`src/rtl/mmu_loader.sv`:
```
// Context-switch engine: streams up to four translation tables from memory into
// the MMU register port, then restores the MMU fault/address register.
module mmu_loader #(
   parameter int RV   = 16,
   parameter int PA   = RV,
   parameter int NMMU = 8
) (
   input  logic                  clk,
   input  logic                  reset,
   input  logic                  start,
   input  logic [3:0]            tbl_mask,
   input  logic [PA-RV/16-1:0]   tbl_base,
   output logic                  busy,
   output logic                  done,
   output logic                  mem_req,
   output logic [PA-RV/16-1:0]   mem_addr,
   input  logic                  mem_ack,
   input  logic [RV-1:0]         mem_rdata,
   input  logic [RV-1:0]         mmu_reg_read,
   output logic                  mmu_reg_write,
   output logic [RV-1:0]         mmu_reg_data
);

   localparam int LG = $clog2(NMMU);
   localparam int AW = PA - RV/16;
   localparam logic [LG-1:0] LAST_ENTRY = LG'(NMMU - 1);
   localparam logic [AW-1:0] LOW_MASK   = AW'((1 << (LG + 2)) - 1);

   typedef enum logic [2:0] {IDLE, SETUP, FETCH, WRITE, RESTORE, DONE} state_t;

   state_t          state;
   logic [RV-1:0]   saved;
   logic [3:0]      mask;
   logic [AW-1:0]   base;
   logic [1:0]      tbl;
   logic [LG-1:0]   entry;
   logic [3:0]      remaining;

   assign remaining = mask & ~(4'b0001 << tbl);

   function automatic logic [1:0] top_bit(input logic [3:0] m);
      if (m[3])      return 2'd3;
      else if (m[2]) return 2'd2;
      else if (m[1]) return 2'd1;
      else if (m[0]) return 2'd0;
      else           return 2'd0;
   endfunction

   // Setup word selects the table: bit3=ins (tbl[0]), bit2=sup (tbl[1]), entry field 0.
   function automatic logic [RV-1:0] setup_word(input logic [1:0] t);
      logic [RV-1:0] w;
      w    = '0;
      w[3] = t[0];
      w[2] = t[1];
      return w;
   endfunction

   // Address is a field substitution into the aligned base, never an add.
   function automatic logic [AW-1:0] table_addr(input logic [AW-1:0] b,
                                                input logic [1:0] t,
                                                input logic [LG-1:0] e);
      return (b & ~LOW_MASK) | AW'({t, e});
   endfunction

   always_ff @(posedge clk) begin
      if (reset) begin
         state         <= IDLE;
         busy          <= 1'b0;
         done          <= 1'b0;
         mem_req       <= 1'b0;
         mem_addr      <= '0;
         mmu_reg_write <= 1'b0;
         mmu_reg_data  <= '0;
         saved         <= '0;
         mask          <= '0;
         base          <= '0;
         tbl           <= '0;
         entry         <= '0;
      end else begin
         done          <= 1'b0;
         mmu_reg_write <= 1'b0;
         case (state)
            IDLE: begin
               if (start) begin
                  saved <= mmu_reg_read;
                  mask  <= tbl_mask;
                  base  <= tbl_base;
                  busy  <= 1'b1;
                  if (tbl_mask == 4'b0000) begin
                     done  <= 1'b1;
                     state <= DONE;
                  end else begin
                     tbl           <= top_bit(tbl_mask);
                     mmu_reg_write <= 1'b1;
                     mmu_reg_data  <= setup_word(top_bit(tbl_mask));
                     state         <= SETUP;
                  end
               end
            end
            SETUP: begin
               entry    <= '0;
               mem_req  <= 1'b1;
               mem_addr <= table_addr(base, tbl, '0);
               state    <= FETCH;
            end
            FETCH: begin
               if (mem_ack) begin
                  mem_req       <= 1'b0;
                  mmu_reg_write <= 1'b1;
                  mmu_reg_data  <= mem_rdata | RV'(1);
                  state         <= WRITE;
               end
            end
            WRITE: begin
               if (entry != LAST_ENTRY) begin
                  entry    <= entry + 1'b1;
                  mem_req  <= 1'b1;
                  mem_addr <= table_addr(base, tbl, entry + 1'b1);
                  state    <= FETCH;
               end else begin
                  mask          <= remaining;
                  mmu_reg_write <= 1'b1;
                  if (remaining != 4'b0000) begin
                     tbl          <= top_bit(remaining);
                     mmu_reg_data <= setup_word(top_bit(remaining));
                     state        <= SETUP;
                  end else begin
                     mmu_reg_data <= saved & ~RV'(1);
                     state        <= RESTORE;
                  end
               end
            end
            RESTORE: begin
               done  <= 1'b1;
               state <= DONE;
            end
            DONE: begin
               busy  <= 1'b0;
               state <= IDLE;
            end
            default: begin
               busy    <= 1'b0;
               mem_req <= 1'b0;
               state   <= IDLE;
            end
         endcase
      end
   end

endmodule
```
`config.mk`:
```
export PLATFORM = asap7
export DESIGN_NAME = mmu_loader
export DESIGN_NICKNAME = d
export VERILOG_FILES = /design/src/rtl/mmu_loader.sv
export SDC_FILE = /design/constraint.sdc
export NUM_CORES = 1
export LEC_CHECK = 0
export BUFFER_PORTS_ARGS = -buffer_cell BUFx2_ASAP7_75t_R
export CAP_MARGIN = 20
export CORE_MARGIN = 2
export CORE_UTILIZATION = 49
export CORNER = TC
export DETAILED_ROUTE_END_ITERATION = 6
export GPL_TIMING_DRIVEN = 0
export HOLD_SLACK_MARGIN = 15.0
export PLACE_DENSITY = 0.79
export SLEW_MARGIN = 30
export SYNTH_ARGS = -nofsm -noshare
export SYNTH_HDL_FRONTEND = slang
export SYNTH_SLANG_ARGS = --single-unit
```
`constraint.sdc`:
```
# times in ps, capacitances in fF
create_clock -name clk -period 270 [get_ports clk]
set_input_delay 27 -clock clk [delete_from_list [all_inputs] [get_ports clk]]
set_output_delay 27 -clock clk [all_outputs]
set_load 2 [all_outputs]
```
==> Word-level counts from Yosys, hierarchy flattened <==
Cells that the tools add are included.
W data, S select, Z words.
{ "totals": {"out_inout_bits": 35, "inputBits": 55, "register_bits": 78} }
{ "op_classes": {"n_addsub": 1, "shift": 1, "bitwise_logic": 6, "eq_ne": 12, "muxes": 43, "reduce_logical": 16} }
{ "op_table": {"columns": ["op", "n"], "rows": [
  ["$mux W16", 5],
  ["$pmux W16 S3", 1],
  ["$or A15 B5 Y15", 2],
  ["$pmux W15 S2", 1],
  ["$mux W3", 6],
  ["$mux W2", 8],
  ["$mux W15", 1],
  ["$pmux W3 S5", 1],
  ["$ne A2 B2 Y1 const B", 6],
  ["$mux W1", 11],
  ["$reduce_and A5 Y1", 2],
  ["$mux W4", 2],
  ["$pmux W4 S2", 1],
  ["$reduce_and A2 Y1", 4],
  ["$eq A3 B2 Y1 const B", 2],
  ["$eq A3 B3 Y1 const B", 2],
  ["$pmux W3 S2", 1],
  ["$reduce_and A3 Y1", 2],
  ["$and A4 B4 Y4", 1],
  ["$logic_not A4 Y1", 1],
  ["$not A4 Y4", 1],
  ["$pmux W1 S2", 2],
  ["$pmux W1 S4", 1],
  ["$pmux W2 S2", 1],
  ["12 further kinds", 14]
]} }

==> Longest topological paths before layout <==
{ "depth": {"depth_word": 9, "depth_mapped": 8} }

==> Worst setup path before layout <==
Ideal clock, no wire load.
{ "synth_path": {"kind": "register to register", "from": "reg tbl[1]", "to": "reg mmu_reg_data[10]", "arrival_time_ps": 273.9, "stages_incl_launch_ff": 8, "required_time_ps": 249.7, "setup_ps": 20.3, "path_buffers": 1, "path_slack_ps": -24.2, "cell_sequence": "DFFHQNx1 -> INVx1 -> AO21x1 -> AND4x1 -> OA21x2 -> BUFx3 -> AO221x1 -> AND3x1"} }
{ "synth_via": {"elab_chain_cells": 7} }
{ "synth_lines": {"columns": ["element", "line", "rtl"], "rows": [
  ["start: declaration", "35", "logic [1:0] tbl;"],
  ["start signal: assignment", "93", "tbl <= top_bit(tbl_mask);"],
  ["start signal: assignment", "124", "tbl <= top_bit(remaining);"],
  ["$shl A1 B2 Y4", "39", "assign remaining = mask & ~(4'b0001 << tbl);"],
  ["$not A4 Y4", "39", null],
  ["$and A4 B4 Y4", "39", null],
  ["$reduce_bool A4 Y1", "123", "if (remaining != 4'b0000) begin"],
  ["$mux W16", "123", null],
  ["$mux W16", "115", "if (entry != LAST_ENTRY) begin"],
  ["$pmux W16 S3", "82", "case (state)"],
  ["end signal: assignment", "95", "mmu_reg_data <= setup_word(top_bit(tbl_mask));"],
  ["end signal: assignment", "125", "mmu_reg_data <= setup_word(top_bit(remaining));"],
  ["end signal: assignment", "128", "mmu_reg_data <= saved & ~RV'(1);"],
  ["end: declaration", "21", "output logic [RV-1:0] mmu_reg_data"]
]} }
No other way between the ends. The select of a mux whose other input is x is not followed.
A chain may end at the register's enable or synchronous reset.

==> Worst setup path after layout <==
{ "layout_path": {"from": "reg state[2]", "to": "reg mmu_reg_data[15]"} }
{ "layout_via": {"elab_chain_cells": 3, "elab_cells_between_ends": 10, "cone_classes": "eq/ne (6); mux (1); reduce/logical (3)"} }
{ "layout_lines": {"columns": ["element", "line", "rtl"], "rows": [
  ["start: declaration", "31", "state_t state;"],
  ["start signal: assignment", "67", "state <= IDLE;"],
  ["start signal: assignment", "91", "state <= DONE;"],
  ["start signal: assignment", "96", "state <= SETUP;"],
  ["$eq A3 B2 Y1 / $logic_not A3 Y1 (equally long branches)", "82", null],
  ["$ne A2 B2 Y1 (no source line) / $reduce_bool A3 Y1 (equally long branches)", null, null],
  ["$reduce_and A5 Y1 (no source line)", null, null],
  ["end signal: assignment", "95", null],
  ["end signal: assignment", "110", "mmu_reg_data <= mem_rdata | RV'(1);"],
  ["end signal: assignment", "125", null]
]} }
Parallel ways exist; a longest one is shown, timed or not.

==> results.cfg <==
[floorplanning]
dieArea_um2 = 189.0
core_area_um2 = 91.34
die_w_um = 13.75
start_util_pct = 50.97
fp-row-count = 35
die_y_um = 13.75
num_io_pins = 90

[power]
finalPower_uw = 1053
ir_worst_vdd_mv = 5.724
p_per_area_nw_per_um2 = 16000
p_leak_uw = 0.05999

[cts]
cts_made_buffers = 9
cts_root_buf = BUFx2
insertion_delay_ps = 64
cts_num_sinks = 69
clkSlewWorstSetupHoldPaths_ps = 34
htreeDepth = 3
cts_tree = built
cts.path.max_buffers = 2

[timing]
relSlewSlack_pct = 82.39
period_minus_slack_ps = 277.5
worst_slack_ps = -7.511
min_period_over_period_pct = 102.8
tightest_slew_ps = 56.34
finalHoldViolations = 0
fmax_mhz = 3603
rsz0062_at_grt = true
skew_ps = 6.156
setup_viol = 18
finalMaxSlewViolations = 0

[global_route]
grt_usage_pct = 7.429
grt_start_max_net_pins = 12
grt_pass1_vias = 3718
grt_remaining_overflow = 0
grt_pass1_wl_um = 1861

[drt]
route.m4.wl_um = 152
wl_m2_um = 445
routedWlPerCell_um = 1.897
wl_m3_um = 572
via_per_inst = 6.543
dr.pass1.iters = 4
wl_um = 1216
num_vias = 4194
drtIter0Drc = 84
antenna_left = 0
drc = 0

[finish]
num_antenna_cells = 0
fin_area_um2 = 65.86
drive_gt1_share_pct = 54.82
nets = 622
syn2layout_area_growth_pct = 41.47
fin_cells = 641
layout_common_cells = BUFx2, DFFHQNx1, INVx1
final_common_cell = BUFx2

[synthesis]
ys_async_sr_fraction_pct = 0
postSynthCellCount = 373
synth_cell_types = 24
yosysWarnings = 1
netlist.area_leader.share_pct = 43.22
synthTopCellsByArea = DFFHQNx1, OA211x2, NAND2x1
avgSynthCellArea_um2 = 0.1248
syn_nets = 428
ys_seq_elements = 69
yosysTopAreaCell = DFFHQNx1
yosys_most_used_dff = DFFHQNx1
syn_area_um2 = 46.55
seq_area_frac_synth_pct = 43.22

[worst_setup_path]
cp_slowest_stage_delay_ps = 63
cp_top_family = simple AND/OR/NAND/NOR gates
path_class = reg -> reg
cp_max_fo = 7
worst-path-buf-inv = 3
crit_required_ps = 321
cp-end-kind = flop
slowest_stage = DFFHQNx1
arrival_ps = 329
crit_path_cell_trace = BUFx6f > INVx5 > AO21x1 > AO21x1 > OR3x2 > BUFx6f > NAND2x2 > AND3x1
startpoint_type = flop

[placement]
gp_congestion = 0.5685
dpl_cell_area_um2 = 54.65
dp_hpwl_um = 825.4
portBuffers = 81
place_inst = 524

[run]
cap_viol_max_count = 0

[worst_hold_path]
hp-class = in -> reg

[outcome]
status = finished, violations left
violations = setup timing
per-stage QoR:
step	hold WS (ps)	TNS (ps)	utilization [%]	setup WS, ps
after global placement	62.88	-792.8	59.82	-25.12
after CTS	15.56	-68.29	70.65	-5.827
final	18.60	-84.34	72.10	-7.511
after floorplan	46.40	-46.55	-	-7.302
after global routing	15.40	-235.5	72.10	-16.54
after detailed placement	62.92	-876.9	59.82	-26.79
cell type report:
class / count / area (µm²)
buffer: 27 / 2.683
clock buffer: 14 / 1.735
clock inverter: 1 / 0.07290
fill: 428 / 25.49
inverter: 64 / 2.931
multi-input combinational: 212 / 22.23
sequential: 69 / 20.14
tap: 70 / 2.041
timing repair buffer: 184 / 14.03
final timing paths:
kind,endpoint,startpoint,slack [ps],cells after the start
worst min register to register,mmu_reg_data[12],mmu_reg_data[12],64,2
worst min-delay path,mmu_reg_data[6],mem_rdata[6],19,4
worst max register to register,mmu_reg_data[15],state[2],-8,8
worst max-delay path,mmu_reg_data[15],state[2],-8,8
tightest hold or removal path: stages:
cell     delay [ps]
BUFx2            15
BUFx2            18
AO221x1          26
AND3x1           16
per-layer routing:
| layer | GRT usage, % | vias to the layer above | part of all wire [%] |
|---|---|---|---|
| M5 | 2.234 | 0 | 3.8 |
| M7 | 0 | - | 0 |
| M4 | 3.069 | 54 | 13 |
| M3 | 14.20 | 317 | 47 |
| M1 | - | 1650 | - |
| M2 | 16.72 | 2173 | 37 |
| M6 | 0 | 0 | 0 |
what timing repair did:
item | CTS | global route
hold buffers | 75 | 5
pin swaps | 11 | 10
endpoints found under the hold margin | 46 | 5
setup endpoints to repair | 49 | 43
setup buffers | 16 | 4
gates resized for setup | 29 | 14
cloned | 2 | 2
registers in the layout (all words and copies together) (netlist names):
signal         cells
done               1
mask               4
busy               1
saved             15
mmu_reg_data      16
mmu_reg_write      1
base              10
tbl                2
mem_req            1
mem_addr          15
state              3
power breakdown:
group | internal (µW) | total [µW] | switching [µW]
combinational | 216 | 410 | 194
sequential | 386 | 420 | 33.5
clock | 116 | 224 | 108
synthesized netlist by cell type, drive strengths merged, types with 3 or more instances:
library cell,number
AOI21,3
OA21,9
OR3,7
NOR2,12
AO221,15
AND3,20
OA211,44
INV,64
BUF,28
OR4,4
AND2,6
NAND2,46
OR2,4
AND4,5
DFFHQN,69
AO21,33
cell families (layout without fill, tap and decap cells):
| family | Yosys count | after routing | synth area share (%) |
|---|---|---|---|
| flip-flops | 69 | 69 | 43.22 |
| AO/OA/AOI/OAI | 108 | 108 | 25.84 |
| AND/OR/NAND/NOR | 104 | 104 | 20.01 |
| buffers and inverters | 92 | 290 | 10.93 |
Power figures use the tool's default switching activity.
